`src/rtl/or5_request_arbiter_pkg.sv`:
```
// Shared constants and types for the five-way round-robin request arbiter.
package or5_request_arbiter_pkg;

  localparam int NUM_REQ = 5;
  localparam int IDX_W   = 3;

  typedef enum logic [1:0] {
    ST_IDLE = 2'd0,
    ST_BUSY = 2'd1,
    ST_GAP  = 2'd2
  } state_e;

endpackage

```
`src/rtl/or5_request_arbiter_if.sv`:
```
// Request/grant bundle between the five requesting stages and the arbiter.
interface or5_request_arbiter_if;
  import or5_request_arbiter_pkg::*;

  logic [NUM_REQ-1:0] Req;
  logic               Done;
  logic [NUM_REQ-1:0] Grant;
  logic               GrantValid;
  logic [IDX_W-1:0]   GrantIndex;
  logic               AnyRequest;
  logic               Timeout;

  // The requester side drives requests and the owner's completion pulse.
  modport master (
    output Req, Done,
    input  Grant, GrantValid, GrantIndex, AnyRequest, Timeout
  );

  modport slave (
    input  Req, Done,
    output Grant, GrantValid, GrantIndex, AnyRequest, Timeout
  );

endinterface

```
`src/rtl/or5_request_arbiter_pick.sv`:
```
// Rotated priority scan: first set request at or after ptr, wrapping 4 -> 0.
module rr_priority_pick5
  import or5_request_arbiter_pkg::*;
(
  input  logic [NUM_REQ-1:0] r,
  input  logic [IDX_W-1:0]   ptr,
  output logic               found,
  output logic [IDX_W-1:0]   index
);

  logic [IDX_W:0] cand;

  always_comb begin
    // NOTE: every output gets a default first so no path leaves it unassigned (no latch).
    found = 1'b0;
    index = '0;
    cand  = '0;
    for (int off = 0; off < NUM_REQ; off++) begin
      cand = {1'b0, ptr} + (IDX_W + 1)'(off);
      if (cand >= (IDX_W + 1)'(NUM_REQ)) cand = cand - (IDX_W + 1)'(NUM_REQ);
      if (!found && r[cand[IDX_W-1:0]]) begin
        found = 1'b1;
        index = cand[IDX_W-1:0];
      end
    end
  end

endmodule

```
`src/rtl/or5_request_arbiter.sv`:
```
// Round-robin arbiter for five requesters with polarity mask, hold limit
// and a mandatory one-cycle gap between grants.
module or5_request_arbiter
  import or5_request_arbiter_pkg::*;
#(
  parameter logic [NUM_REQ-1:0] BubblesMask = '0,
  parameter logic [7:0]         MaxHold     = 8'd0
) (
  input  logic                  GlobalClock,
  input  logic                  Reset,
  or5_request_arbiter_if.slave  bus
);

  state_e             state_q, state_d;
  logic [IDX_W-1:0]   ptr_q, ptr_d;
  logic [7:0]         holdcnt_q, holdcnt_d;
  logic [NUM_REQ-1:0] grant_q, grant_d;
  logic               grant_valid_q, grant_valid_d;
  logic [IDX_W-1:0]   grant_index_q, grant_index_d;
  logic               any_request_q, any_request_d;
  logic               timeout_q, timeout_d;

  logic [NUM_REQ-1:0] r;
  logic               pick_found;
  logic [IDX_W-1:0]   pick_idx;
  logic               owner_req;
  logic               max_hit;

  assign r = bus.Req ^ BubblesMask;

  rr_priority_pick5 u_pick (
    .r     (r),
    .ptr   (ptr_q),
    .found (pick_found),
    .index (pick_idx)
  );

  assign owner_req = r[grant_index_q];
  assign max_hit   = (MaxHold != 8'd0) && (holdcnt_q == MaxHold);

  always_comb begin
    state_d       = state_q;
    ptr_d         = ptr_q;
    holdcnt_d     = holdcnt_q;
    grant_d       = grant_q;
    grant_valid_d = grant_valid_q;
    grant_index_d = grant_index_q;
    any_request_d = |r;
    timeout_d     = 1'b0;

    case (state_q)
      ST_IDLE: begin
        if (pick_found) begin
          grant_d       = NUM_REQ'(1) << pick_idx;
          grant_index_d = pick_idx;
          grant_valid_d = 1'b1;
          holdcnt_d     = 8'd1;
          state_d       = ST_BUSY;
        end
      end
      ST_BUSY: begin
        if (bus.Done || !owner_req || max_hit) begin
          grant_d       = '0;
          grant_valid_d = 1'b0;
          ptr_d         = (grant_index_q == IDX_W'(NUM_REQ - 1)) ? '0 : grant_index_q + IDX_W'(1);
          holdcnt_d     = 8'd0;
          state_d       = ST_GAP;
          // Timeout flags only revocations the owner did not ask for.
          timeout_d     = max_hit && !bus.Done && owner_req;
        end else if (holdcnt_q != 8'hFF) begin
          holdcnt_d = holdcnt_q + 8'd1;
        end
      end
      ST_GAP:  state_d = ST_IDLE;
      default: state_d = ST_IDLE;
    endcase
  end

  // NOTE: sequential state uses non-blocking assignments so all flops update together.
  always_ff @(posedge GlobalClock or negedge Reset) begin
    if (!Reset) begin
      state_q       <= ST_IDLE;
      ptr_q         <= '0;
      holdcnt_q     <= '0;
      grant_q       <= '0;
      grant_valid_q <= 1'b0;
      grant_index_q <= '0;
      any_request_q <= 1'b0;
      timeout_q     <= 1'b0;
    end else begin
      state_q       <= state_d;
      ptr_q         <= ptr_d;
      holdcnt_q     <= holdcnt_d;
      grant_q       <= grant_d;
      grant_valid_q <= grant_valid_d;
      grant_index_q <= grant_index_d;
      any_request_q <= any_request_d;
      timeout_q     <= timeout_d;
    end
  end

  assign bus.Grant      = grant_q;
  assign bus.GrantValid = grant_valid_q;
  assign bus.GrantIndex = grant_index_q;
  assign bus.AnyRequest = any_request_q;
  assign bus.Timeout    = timeout_q;

endmodule

```
`src/flat_wrapper.sv`:
```
// flat-port wrapper written by rule: the top's interface ports become plain ports
module or5_request_arbiter_flat import or5_request_arbiter_pkg::*;
#(
  parameter logic [NUM_REQ-1:0] BubblesMask = '0,
  parameter logic [7:0]         MaxHold     = 8'd0
)
  (GlobalClock, Reset, bus_Req, bus_Done, bus_Grant, bus_GrantValid, bus_GrantIndex, bus_AnyRequest, bus_Timeout);
  or5_request_arbiter_if bus_i ();
  input  logic GlobalClock;
  input  logic Reset;
  input wire logic [$bits(bus_i.Req)-1:0] bus_Req;
  input wire logic [$bits(bus_i.Done)-1:0] bus_Done;
  output wire logic [$bits(bus_i.Grant)-1:0] bus_Grant;
  output wire logic [$bits(bus_i.GrantValid)-1:0] bus_GrantValid;
  output wire logic [$bits(bus_i.GrantIndex)-1:0] bus_GrantIndex;
  output wire logic [$bits(bus_i.AnyRequest)-1:0] bus_AnyRequest;
  output wire logic [$bits(bus_i.Timeout)-1:0] bus_Timeout;
  assign bus_i.Req = bus_Req;
  assign bus_i.Done = bus_Done;
  assign bus_Grant = bus_i.Grant;
  assign bus_GrantValid = bus_i.GrantValid;
  assign bus_GrantIndex = bus_i.GrantIndex;
  assign bus_AnyRequest = bus_i.AnyRequest;
  assign bus_Timeout = bus_i.Timeout;
  or5_request_arbiter #(.BubblesMask(BubblesMask), .MaxHold(MaxHold)) u_core (.GlobalClock(GlobalClock), .Reset(Reset), .bus(bus_i));
endmodule
```
`config.mk`:
```
export PLATFORM = ihp-sg13g2
export DESIGN_NAME = or5_request_arbiter_flat
export DESIGN_NICKNAME = d
export VERILOG_FILES = /design/src/rtl/or5_request_arbiter_pkg.sv /design/src/rtl/or5_request_arbiter_if.sv /design/src/rtl/or5_request_arbiter_pick.sv /design/src/rtl/or5_request_arbiter.sv /design/src/flat_wrapper.sv
export SDC_FILE = /design/constraint.sdc
export NUM_CORES = 1
export LEC_CHECK = 0
export BUFFER_PORTS_ARGS = -buffer_cell sg13g2_buf_2
export CAP_MARGIN = 40
export CORE_MARGIN = 24
export CORE_UTILIZATION = 50
export CTS_CLUSTER_DIAMETER = 120
export DETAILED_ROUTE_END_ITERATION = 16
export GPL_TIMING_DRIVEN = 0
export MAX_ROUTING_LAYER = Metal4
export PLACE_DENSITY = 0.71
export SYNTH_ARGS = -nofsm -noshare
export SYNTH_HDL_FRONTEND = slang
export SYNTH_HIERARCHICAL = 1
export SYNTH_SLANG_ARGS = --single-unit
```
`constraint.sdc`:
```
create_clock -name GlobalClock -period 1.7 [get_ports GlobalClock]
set_input_delay 0.255 -clock GlobalClock [delete_from_list [all_inputs] [get_ports GlobalClock]]
set_output_delay 0.255 -clock GlobalClock [all_outputs]
set_load 0.03 [all_outputs]
```
; After elaboration in Yosys (flattened, before gate mapping)
; Cells that the tools add are included.
[word_totals]
output_inout_bits = 11
word_cells = 86
register_bits = 15
[op_classes]
n_reduce_logical = 17
n_addsub = 10
n_eq_ne = 4
muxes = 37
shift = 1
n_lt_le_gt_ge = 11
[op_table]
columns = cell, n
row1 = $mux 3, 11
row2 = $lt 3x4->1 const B, 6
row3 = $bmux 1 s3, 6
row4 = $ge 4x3->1 const B, 4
row5 = $sub 3x3->3 const B, 5
row6 = $mux 1, 13
row7 = $mux 5, 2
row8 = $pmux 5 s2, 1
row9 = $add 3x2->4 const B, 2
row10 = $reduce_and 2->1, 3
row11 = $logic_not 1->1, 5
row12 = $reduce_or 5->1, 1
row13 = $shl 1x3->5 const A, 1
row14 = $add 3x1->4 const B, 1
row15 = $add 3x3->4 const B, 1
row16 = $logic_and 1x1->1, 4
row17 = $mux 2, 2
row18 = $ne 2x1->1 const B, 2
row19 = $pmux 2 s2, 1
row20 = $add 3x1->3 const B, 1
row21 = $eq 3x3->1 const B, 1
row22 = $ge 3x3->1 const B, 1
row23 = $reduce_and 3->1, 1
row24 = $eq 2x1->1 const B, 1
row25 = 4 further kinds, 4

; Longest topological paths before layout
; Gate-level depths: netlist (run 1).
[logic_depth]
depth_word = 20
ltp_mapped = 12

; By module
; Netlist (run 1), hierarchy kept.
[modules_own_cells]
columns = module, n_inst, area_each_um2, cells_each
row1 = or5_request_arbiter, 1, 1569.2, 93
row2 = rr_priority_pick5, 1, 1279.0, 111

; Worst setup path after synthesis (run 1)
; No wires, ideal clock.
[synth_path]
path_type = reg-to-reg
start = register u_core.ptr_q[0]
end = register u_core.grant_q[1] (netlist: u_core/bus.Grant[1])
path_stages_with_launch = 12
synth_period_minus_slack_ns = 1.622
t_arrival_ns = 1.500
setup_slack_ns = 0.078
t_required_ns = 1.578
path_buffers = 2
setup_time_ns = 0.122
path_cell_list = dfrbpq_1 buf_16 inv_2 mux2_1 a221oi_1 buf_4 nand3b_1 nand3_1 a21o_1 nor4_1 nand3b_1 nand3_1
[synth_via]
elab_chain_len = 20
word_cells_on_any_way = 52
[synth_rtl]
columns = element, line
row1 = "start, declared", or5_request_arbiter.sv:15  ; logic [IDX_W-1:0] ptr_q, ptr_d;
row2 = "start signal, assigned", or5_request_arbiter.sv:92  ; ptr_q <= ptr_d;
row3 = "parallel branches: the longest is 16 deep, another holds $add 3x1->4", n/a
row4 = $mux 3 (*), or5_request_arbiter_pick.sv:21  ; if (!found && r[cand[IDX_W-1:0]]) begin
row5 = via u_core.pick_idx[2], or5_request_arbiter.sv:25  ; logic [IDX_W-1:0] pick_idx;
row6 = $shl 1x3->5 (*), or5_request_arbiter.sv:54  ; grant_d = NUM_REQ'(1) << pick_idx;
row7 = $mux 5 (*), or5_request_arbiter.sv:53  ; if (pick_found) begin
row8 = $pmux 5 s2 (*), or5_request_arbiter.sv:51  ; case (state_q)
row9 = "end signal, assigned", or5_request_arbiter.sv:94  ; grant_q <= grant_d;
row10 = "end, declared", or5_request_arbiter.sv:17  ; logic [NUM_REQ-1:0] grant_q, grant_d;
; Mark *: on every way through the listed nets, which the timed path passes. The select of a mux whose other input is x is not followed.
; A chain may end at the register's enable or synchronous reset.

; Final worst setup path (run 1)
[layout_path]
start = register u_core.ptr_q[0]
end = register u_core.grant_q[3] (netlist: u_core/bus.Grant[3])
[layout_via]
word_cells_on_any_way = 52
[layout_lines]
columns = element, line
row1 = "parallel branches: the longest is 16 deep, another holds $add 3x1->4", n/a
row2 = $mux 1 (*), or5_request_arbiter_pick.sv:21
row3 = via u_core.pick_found, or5_request_arbiter.sv:24  ; logic pick_found;
row4 = $ne 2x1->1 (no source line) (*), n/a
row5 = $reduce_and 3->1 (no source line) (*), n/a
; Marks and branches as above.

==> summary.txt, run 1 <==
Worst setup path
  – Critical Path End: u_core/bus.Grant[3]
  – Worst EP arrival: 1.92 ns
  – FF-to-FF setup slack: -0.16 ns
  – Worst r2r src: u_core/ptr_q[0]
  – CP startpoint kind: register
  – Required @ worst endpoint: 1.76 ns
  – Slowest cell delay on critical path: 0.24 ns
  – R2R depth: 15
  – CP max-delay cell: dfrbpq_2
  – CP max FO: 8
  – Critical path depth: 15
  – Worst Path Buf+Inv: 7
  – FF-to-FF End: u_core/bus.Grant[3]
  – CP Cell Sequence: buf_16 -> buf_16 -> xnor2_1 -> buf_2 -> a22oi_1 -> o21ai_1 -> buf_1 -> nand3b_1 -> buf_2 -> or4_1 -> buf_8 -> buf_1 -> a21oi_1 -> a22oi_1 -> nand3_1
  – Critical path endpoint category: register
  – CP startpoint: u_core/ptr_q[0]
  – CP Class: reg -> reg
  – Crit-path leading delay family: buffers and inverters

Timing
  – Min Hold Slack: 0.3115 ns
  – Fin crit share: 1.092
  – # setup viols final: 10
  – Period minus WS final: 1.857 ns
  – Setup Skew: 0.003144 ns
  – Fin. Hold Viols: 0
  – Unrepaired setup endpoints after global routing: true
  – Max-fanout violation count: 0
  – Final Max Tran Viols: 0
  – Max_slew headroom: 0.9077
  – Final setup margin: -0.1566 ns
  – Setup TNS: -1.244 ns
  – Slew @ Worst Pin: 0.2315 ns
  – FMAX: 538.6 MHz

GRT
  – First-pass GRT wire length: 11150 um
  – Total grt overflow: 0
  – Vias in the first global route: 1785
  – Tot GR Track Use: 0.08608
  – Largest net degree at the start of global routing: 9
  – Initial antenna violation count: 0

Floorplan
  – Die area: 15250 um^2
  – Chip height: 123.5 um
  – Row count: 19
  – # Taps: 0
  – Area of the core: 5412 um^2
  – Die W: 123.5 um
  – Initial Utilization: 0.5263
  – IO Count: 19

Power and ir drop
  – Maximum vdd drop: 0.01511 V
  – P_leak: 138.4 nW
  – Power per cell area: 939.7 nW/um^2

Drt
  – DR iter-0 viols: 193
  – Routed WL: 7490 um
  – Drt first pass iters: 5
  – Drc violations: 0
  – Vias post-DR: 1978
  – Post-DR vias/cell: 6.821
  – DR WL/cell: 25.83 um
  – Post-route ant nets: 0

Synthesis
  – Area leader, netlist: dfrbpq_1
  – #FFs+latches synth: 15
  – Avg Cell Area, Syn: 13.96 um^2
  – Yosys Warn Count: 5
  – Yosys top cell area share: 0.2580
  – Post-synth cell types: 38
  – Sequential area share after synthesis: 0.2580
  – Netlist Area Pre-Place: 2849 um^2
  – Mapped Nets: 212
  – Post-Synthesis Cells: 204
  – Largest cells by area after synthesis: dfrbpq_1, mux2_1, nand3b_1, o21ai_1, a21oi_1

Outcome
  – Run status: finished with violations
  – Violated checks: negative setup slack

Clocking
  – Clk Latency, worst-skew pair: 0.18 ns
  – H-Tree Depth: 2
  – CTS root buf: buf_4
  – Inserted Clock Buffers: 5
  – CTS tree: done
  – Worst-path clk slew: 0.04 ns
  – Clock sink count: 15
  – Hold buffers post-CTS: 0
  – Clk buf depth: 2

Place
  – Port Buffer Count: 17
  – Half-perimeter wire length after placement: 4827 um
  – Placed insts: 236
  – RD Place Congestion: 0.6146

Cells and area
  – Area grow syn2layout: 31.21%
  – Share of cells above drive strength 1: 0.2586
  – Commonest non-fill, non-tap cell in the layout: buf_1
  – Nets@finish: 299
  – Diode count: 0
  – Layout Cells excl Fill: 290
  – Commonest non-fill, non-tap cells in the layout: buf_1, buf_2, o21ai_1
  – Filler instances: 245

Flow run
  – Max-cap violations: 0

Hold path
  – HP Class: reg -> reg
==> cell families after synthesis <==
kind of cell,after synthesis,synth area share
compound gates,52,0.1884
mux,14,0.09173
simple gates,99,0.3408
other cells,1,0.002548
buf+inv,20,0.1032
xor+xnor,3,0.01529
flops,15,0.2580
==> area by class of cell <==
cell class,count,area (um^2),area share
clock inverters,1,5.443,0.001456
flip-flops and latches,15,740.3,0.1981
plain buffers,11,215.9,0.05777
clock buffers,5,72.58,0.01942
inverters,8,50.80,0.01359
multi-input cells,168,1851,0.4951
tie cells,1,7.258,0.001942
repair buffers,81,794.7,0.2126
==> routing by layer <==
metal	GRT usage	part of all wire	vias up	routed length [um]
Metal4	0.003293	0.14	0	1041
Metal2	0.1608	0.46	881	3417
Metal5	-	0	-	0
Metal1	-	-	918	-
Metal3	0.09229	0.40	179	3031
==> worst register-to-register path: cells and delay by family (launching register included) <==
kind	cells	stage delay (ns)
AND/OR/NAND/NOR	3	0.35
flip-flops	1	0.24
AO/OA/AOI/OAI	4	0.37
buffers and inverters	7	0.64
XOR/XNOR	1	0.14
==> registers in the layout, summed over array words and instances (netlist names) <==
name / cells
u_core/bus.Grant: 5
u_core/bus.GrantIndex: 3
u_core/ptr_q: 3
u_core/state_q: 2
u_core/bus.AnyRequest: 1
u_core/bus.GrantValid: 1
==> report_power, final <==
part           switching [mW]  internal, mW
Combinational            1.22          1.32
Clock                  0.0786         0.109
Sequential             0.0931         0.689
==> worst min path at each step <==
stage                     startpoint                     to  slack, ns  cells after the start
4_1_cts        u_core/bus.GrantValid  u_core/bus.GrantValid       0.32                      2
5_1_grt                   bus_Req[3]  u_core/bus.AnyRequest       0.34                      3
3_3_place_gp   u_core/bus.GrantValid  u_core/bus.GrantValid       0.28                      2
2_1_floorplan                  Reset  u_core/bus.AnyRequest       0.35                      0
6_report       u_core/bus.GrantValid  u_core/bus.GrantValid       0.31                      2
3_5_place_dp   u_core/bus.GrantValid  u_core/bus.GrantValid       0.31                      2
==> through the flow <==
step                        util  area (um^2)  setup WS [ns]  power [mW]
final                     0.6906         3738        -0.1566       3.512
after global routing      0.6906         3738        -0.2508       3.715
after CTS                 0.6554         3547       0.002291       3.195
after detailed placement  0.5749         3112        -0.6081       2.614
after global placement    0.5548         3003        -0.2159       2.524
after floorplan                -         2849        0.07803       2.202
==> cells in the mapped netlist, drive strengths merged <==
master / instances
nand2b: 15
dfrbpq: 15
buf: 12
inv: 8
and4: 2
or2: 2
nand3: 15
and3: 3
or4: 2
nand4: 1
nor4: 2
nor2: 14
tielo: 1
a22oi: 10
xnor2: 2
or3: 3
xor2: 1
o21ai: 16
mux2: 14
a21o: 7
and2: 10
a21oi: 15
a221oi: 4
nand2: 8
nand3b: 12
nor2b: 9
nor3: 1
==> repair_timing <==
item                       CTS  global route
gates resized for setup     30            11
setup buffers               36            13
pin swaps                   24            13
setup endpoints to repair   10            10
No activity file was read; power rests on OpenSTA's default activity.
==> inputs of run 2 (changes only) <==
clock period = 1.6 ns   (was 1.7 ns; I/O delays follow)
==> summary.txt, run 2 (same netlist as run 1, synthesis figures left out) <==
Outcome
  – Run status: finished with violations
  – Violated checks: negative setup slack

Cells and area
  – Register Area: 740.3 um^2
  – Layout Utilization: 0.6959
  – Nets@finish: 296
  – Share of cells above drive strength 1: 0.2613
  – Area grow syn2layout: 32.23%
  – Area of the multi-input gates: 1863 um^2
  – Commonest non-fill, non-tap cells in the layout: buf_1, buf_2, o21ai_1
  – Diode count: 0
  – Commonest non-fill, non-tap cell in the layout: buf_1
  – Post-route cell area: 3767 um^2
  – Filler instances: 253
  – Max FFs per register: 5

Drt
  – Wire length on Metal2: 3516 um
  – Post-DR vias/cell: 6.693
  – Highest metal used: Metal4
  – Vias post-DR: 1921
  – Metal3 Wirelength: 3026 um
  – DR WL/cell: 25.09 um
  – Routed WL: 7202 um
  – Drt first pass iters: 4
  – Post-route ant nets: 0
  – Metal4 wire len: 660 um
  – Drc violations: 0
  – DR iter-0 viols: 249

Worst setup path
  – CP Class: reg -> reg
  – Worst EP arrival: 1.82 ns
  – Critical path endpoint category: register
  – Required @ worst endpoint: 1.67 ns
  – CP max FO: 8
  – CP startpoint kind: register

Place
  – Port Buffer Count: 17
  – RD Place Congestion: 0.6129
  – Placed Instance Area: 3123 um^2
  – Half-perimeter wire length after placement: 5033 um

Clocking
  – Clk buf depth: 2
  – Inserted Clock Buffers: 5
  – Hold buffers post-CTS: 0
  – H-Tree Depth: 2
  – CTS tree: done
  – Clk Latency, worst-skew pair: 0.18 ns
  – CTS root buf: buf_4
  – Worst-path clk slew: 0.04 ns
  – Clock sink count: 15

Timing
  – Max_slew headroom: 0.8928
  – Fin. Hold Viols: 0
  – Period minus WS final: 1.760 ns
  – Setup TNS: -1.192 ns
  – Unrepaired setup endpoints after global routing: true
  – FMAX: 568.3 MHz
  – # setup viols final: 10
  – Final Max Tran Viols: 0
  – Fin crit share: 1.100
  – Min Hold Slack: 0.3097 ns
  – Slew @ Worst Pin: 0.2689 ns
  – Max-fanout violation count: 0
  – Final setup margin: -0.1597 ns
  – Setup Skew: 0.004088 ns

Floorplan
  – Chip height: 123.5 um
  – Area of the core: 5412 um^2
  – Die area: 15250 um^2
  – # Taps: 0
  – Row count: 19
  – IO Count: 19
  – Initial Utilization: 0.5263
  – Die W: 123.5 um

Power and ir drop
  – Comb power frac: 0.719
  – Pwr Total: 3.707 mW
  – Int Power: 2.268 mW
  – Clk pwr share: 0.056
  – NetSw: 1.439 mW
  – Sw frac: 0.3881
  – Maximum vdd drop: 0.01169 V
  – Power per cell area: 984.1 nW/um^2
  – Seq pwr share: 0.225
  – P_leak: 135.7 nW

GRT
  – Tot GR Track Use: 0.08590
  – Total grt overflow: 0
  – Vias in the first global route: 1709
  – Largest net degree at the start of global routing: 9
  – First-pass GRT wire length: 11000 um
  – Initial antenna violation count: 0

Hold path
  – HP Class: reg -> reg

Flow run
  – Max-cap violations: 0
==> run 2: metrics by stage <==
step / instances / setup WS, ns
floorplan: 204 / 0.02434
global placement: 221 / -0.1993
detailed placement: 236 / -0.7307
CTS: 271 / -0.08843
global route: 287 / -0.2660
finish: 287 / -0.1597
==> run 2: timing repair <==
item / 4_1_cts / 5_1_grt
setup buffers: 30 / 17
endpoints found under the setup margin: 10 / 10
pin swaps: 30 / 14
gates resized for setup: 36 / 13
gates cloned: 0 / 0
==> run 2: worst paths after layout <==
| path | start | to | slack (ns) | cells after the start |
|---|---|---|---|---|
| max | u_core/ptr_q[0] | u_core/bus.Grant[3] | -0.16 | 11 |
| min | u_core/bus.GrantValid | u_core/bus.GrantValid | 0.31 | 2 |
| max reg2reg | u_core/ptr_q[0] | u_core/bus.Grant[3] | -0.16 | 11 |
| min reg2reg | u_core/bus.GrantValid | u_core/bus.GrantValid | 0.31 | 2 |
| max in group asynchronous | Reset | u_core/bus.GrantIndex[0] | 0.93 | 3 |
| min in group asynchronous | Reset | u_core/bus.Grant[3] | 0.37 | 2 |
==> run 2: metal layers <==
metal   global-route usage  up-vias
Metal5                   -        -
Metal4           0.0008982        0
Metal3             0.09068      129
Metal2              0.1647      879
Metal1                   -      913
==> run 2: layout make-up <==
| class | count | share of cell area |
|---|---|---|
| plain buffers | 11 | 0.06310 |
| clock buffers | 5 | 0.01927 |
| clock inverters | 1 | 0.001445 |
| inverters | 8 | 0.01397 |
| multi-input cells | 168 | 0.4947 |
| flip-flops and latches | 15 | 0.1965 |
| tie cells | 1 | 0.001927 |
| repair buffers | 78 | 0.2091 |
==> run 2: critical path, cell delays in order (launching register included) <==
cell and delay [ns]:
dfrbpq_2 0.26, buf_16 0.11, xnor2_1 0.19, a22oi_1 0.13, o21ai_1 0.10, buf_1 0.12, mux2_2 0.11, o21ai_1 0.07
a21o_1 0.14, nor4_2 0.22, nand3_1 0.14, nand3_1 0.06
==> run 2: power groups by stage <==
stage | logic (mW) | clock network [mW] | registers, mW
final | 2.67 | 0.208 | 0.832
after global routing | 2.86 | 0.231 | 0.845
after CTS | 2.42 | 0.215 | 0.828
after detailed placement | 1.98 | 0 | 0.827
after global placement | 1.86 | 0 | 0.835
after floorplan | 1.46 | 0 | 0.886
==> inputs of run 3 (changes only) <==
ABC_AREA = 1   (was unset)
CAP_MARGIN = 10   (was 40)
PLACE_DENSITY = 0.73   (was 0.71)
SETUP_SLACK_MARGIN = 0.5   (was unset)
==> summary.txt, run 3 <==
Worst setup path
  – CP max-delay cell: dfrbpq_2
  – Critical path endpoint category: register
  – Required @ worst endpoint: 1.68 ns
  – CP max FO: 5
  – R2R depth: 20
  – FF-to-FF setup slack: -0.39 ns
  – Slowest cell delay on critical path: 0.20 ns
  – CP Cell Sequence: buf_8 -> buf_16 -> xor2_1 -> buf_1 -> buf_2 -> nand2_2 -> nand2_1 -> nand3_1 -> nand3_1 -> nand2_2 -> nand3b_1 -> buf_1 -> nor2b_2 -> buf_1 -> nand2b_1 -> nand3b_1 -> buf_2 -> nand2_2 -> nand2_1 -> nand2_1
  – CP Class: reg -> reg
  – Worst r2r src: u_core/ptr_q[2]
  – Worst EP arrival: 2.07 ns
  – FF-to-FF End: u_core/bus.Grant[3]
  – CP startpoint kind: register

GRT
  – Vias in the first global route: 1556
  – Tot GR Track Use: 0.08069
  – Total grt overflow: 0
  – First-pass GRT wire length: 9237 um
  – Largest net degree at the start of global routing: 9
  – Initial antenna violation count: 0

Clocking
  – CTS root buf: buf_2
  – CTS tree: done
  – Worst-path clk slew: 0.06 ns
  – Clock sink count: 15
  – Inserted Clock Buffers: 5
  – H-Tree Depth: 2
  – Clk buf depth: 2
  – Clk Latency, worst-skew pair: 0.19 ns

Synthesis
  – Avg Cell Area, Syn: 11.32 um^2
  – Mapped Nets: 216
  – Netlist Area Pre-Place: 2355 um^2
  – Top post-synthesis cells by count: nand2_1, inv_1, nand3_1, nor2_1, o21ai_1
  – Post-synth cell types: 23
  – Cell with the most instances after synthesis: nand2_1
  – Yosys Warn Count: 5
  – Sequential area share after synthesis: 0.3120
  – Compound-Gate Fraction of Synth Area: 0.1009
  – Area leader, netlist: dfrbpq_1
  – Simple-gate share of the synthesized area: 0.4638
  – Largest cells by area after synthesis: dfrbpq_1, nand2_1, nand3_1, inv_1, o21ai_1
  – Mux cell area share after synthesis: 0
  – Yosys top cell area share: 0.3120
  – Largest family of logic cells by synthesized area: simple AND/OR/NAND/NOR gates
  – Post-Synthesis Cells: 208
  – Xor/xnor cell area share of the yosys netlist: 0.006163
  – Synth Flop Type: dfrbpq_1
  – #FFs+latches synth: 15

Floorplan
  – Initial Utilization: 0.5377
  – # Taps: 0
  – IO Count: 19
  – Die W: 116.6 um
  – Area of the core: 4380 um^2
  – Die area: 13600 um^2
  – Row count: 17
  – Chip height: 116.6 um

Drt
  – Post-route ant nets: 0
  – Wire length on Metal2: 3113 um
  – Drc violations: 0
  – Metal4 wire len: 654 um
  – Routed WL: 6349 um
  – DR WL/cell: 21.97 um
  – Vias post-DR: 1725
  – Post-DR vias/cell: 5.969
  – Metal3 Wirelength: 2580 um
  – Drt first pass iters: 4
  – DR iter-0 viols: 135

Cells and area
  – Layout Cells excl Fill: 289
  – Area grow syn2layout: 38.67%
  – Diode count: 0
  – Share of cells above drive strength 1: 0.3287
  – Max FFs per register: 5
  – Commonest non-fill, non-tap cells in the layout: buf_1, nand2_1, buf_2
  – Commonest non-fill, non-tap cell in the layout: buf_1
  – Post-route cell area: 3266 um^2
  – Nets@finish: 296

Hold path
  – Worst hold path endpoint: u_core/bus.AnyRequest
  – Min-delay src: bus_Req[0]
  – HP Class: in -> reg
  – Worst Hold Path Cells: 3

Timing
  – # setup viols final: 10
  – Fin. Hold Viols: 0
  – FMAX: 502.3 MHz
  – Final setup margin: -0.3908 ns
  – Fin crit share: 1.244
  – Slew @ Worst Pin: 0.2338 ns
  – Unrepaired setup endpoints after global routing: true
  – Max-fanout violation count: 0
  – Period minus WS final: 1.991 ns
  – Min Hold Slack: 0.2709 ns
  – Final Max Tran Viols: 0
  – Setup Skew: 0.01296 ns
  – Setup TNS: -3.473 ns
  – Max_slew headroom: 0.9068

Place
  – Placed insts: 232
  – Half-perimeter wire length after placement: 4031 um
  – Port Buffer Count: 17
  – Placed Instance Area: 2607 um^2
  – RD Place Congestion: 0.5977

Outcome
  – Violated checks: negative setup slack
  – Run status: finished with violations

Flow run
  – Max-cap violations: 0
[run 3: logic make-up after synthesis]
kind of cell	count (synthesis)
compound gates	26
xor+xnor	1
buf+inv	37
flops	15
other cells	1
simple gates	128
[run 3: worst max-delay path by stage]
stage | end | cells past startpoint | startpoint
2_1_floorplan | u_core/bus.Grant[0] | 18 | u_core/ptr_q[2]
3_3_place_gp | u_core/bus.Grant[1] | 17 | u_core/ptr_q[0]
3_5_place_dp | u_core/bus.Grant[3] | 19 | u_core/ptr_q[1]
4_1_cts | u_core/bus.Grant[2] | 17 | u_core/ptr_q[2]
5_1_grt | u_core/bus.Grant[3] | 19 | u_core/ptr_q[2]
6_report | u_core/bus.Grant[3] | 20 | u_core/ptr_q[2]
[run 3: critical path: cells and delay by family (launching register included)]
kind | cells | cell delay, ns
xor+xnor | 1 | 0.10
flops | 1 | 0.20
simple gates | 12 | 0.98
buf+inv | 7 | 0.63
[run 3: per-layer routing]
layer | GRT usage | vias to the layer above | part of all wire
Metal4 | 0.004082 | 0 | 0.10
Metal3 | 0.08910 | 123 | 0.41
Metal5 | - | - | 0
Metal1 | - | 836 | -
Metal2 | 0.1463 | 766 | 0.49
[run 3: through the flow]
stage,utilization,worst slack [ns]
after global placement,0.5837,-0.4229
final,0.7457,-0.3908
after detailed placement,0.5953,-0.6455
after CTS,0.6881,-0.1978
after global routing,0.7457,-0.5767
after floorplan,-,-0.09061
[run 3: layout make-up]
class,count,area (um^2)
repair buffers,73,685.8
fillers,205,1114
inverters,32,201.4
clock inverters,1,5.443
plain buffers,5,87.09
clock buffers,7,59.88
flip-flops and latches,15,742.1
tie cells,1,7.258
multi-input cells,155,1477
[run 3: timing repair]
item	CTS	global route
setup buffers	26	23
endpoints found under the setup margin	13	13
hold buffers	0	0
resized for setup	32	20
pin swaps	17	29
Power of run 3 is not shown: default switching activity piles up to over one toggle a cycle in this logic, so the estimate is an artifact.
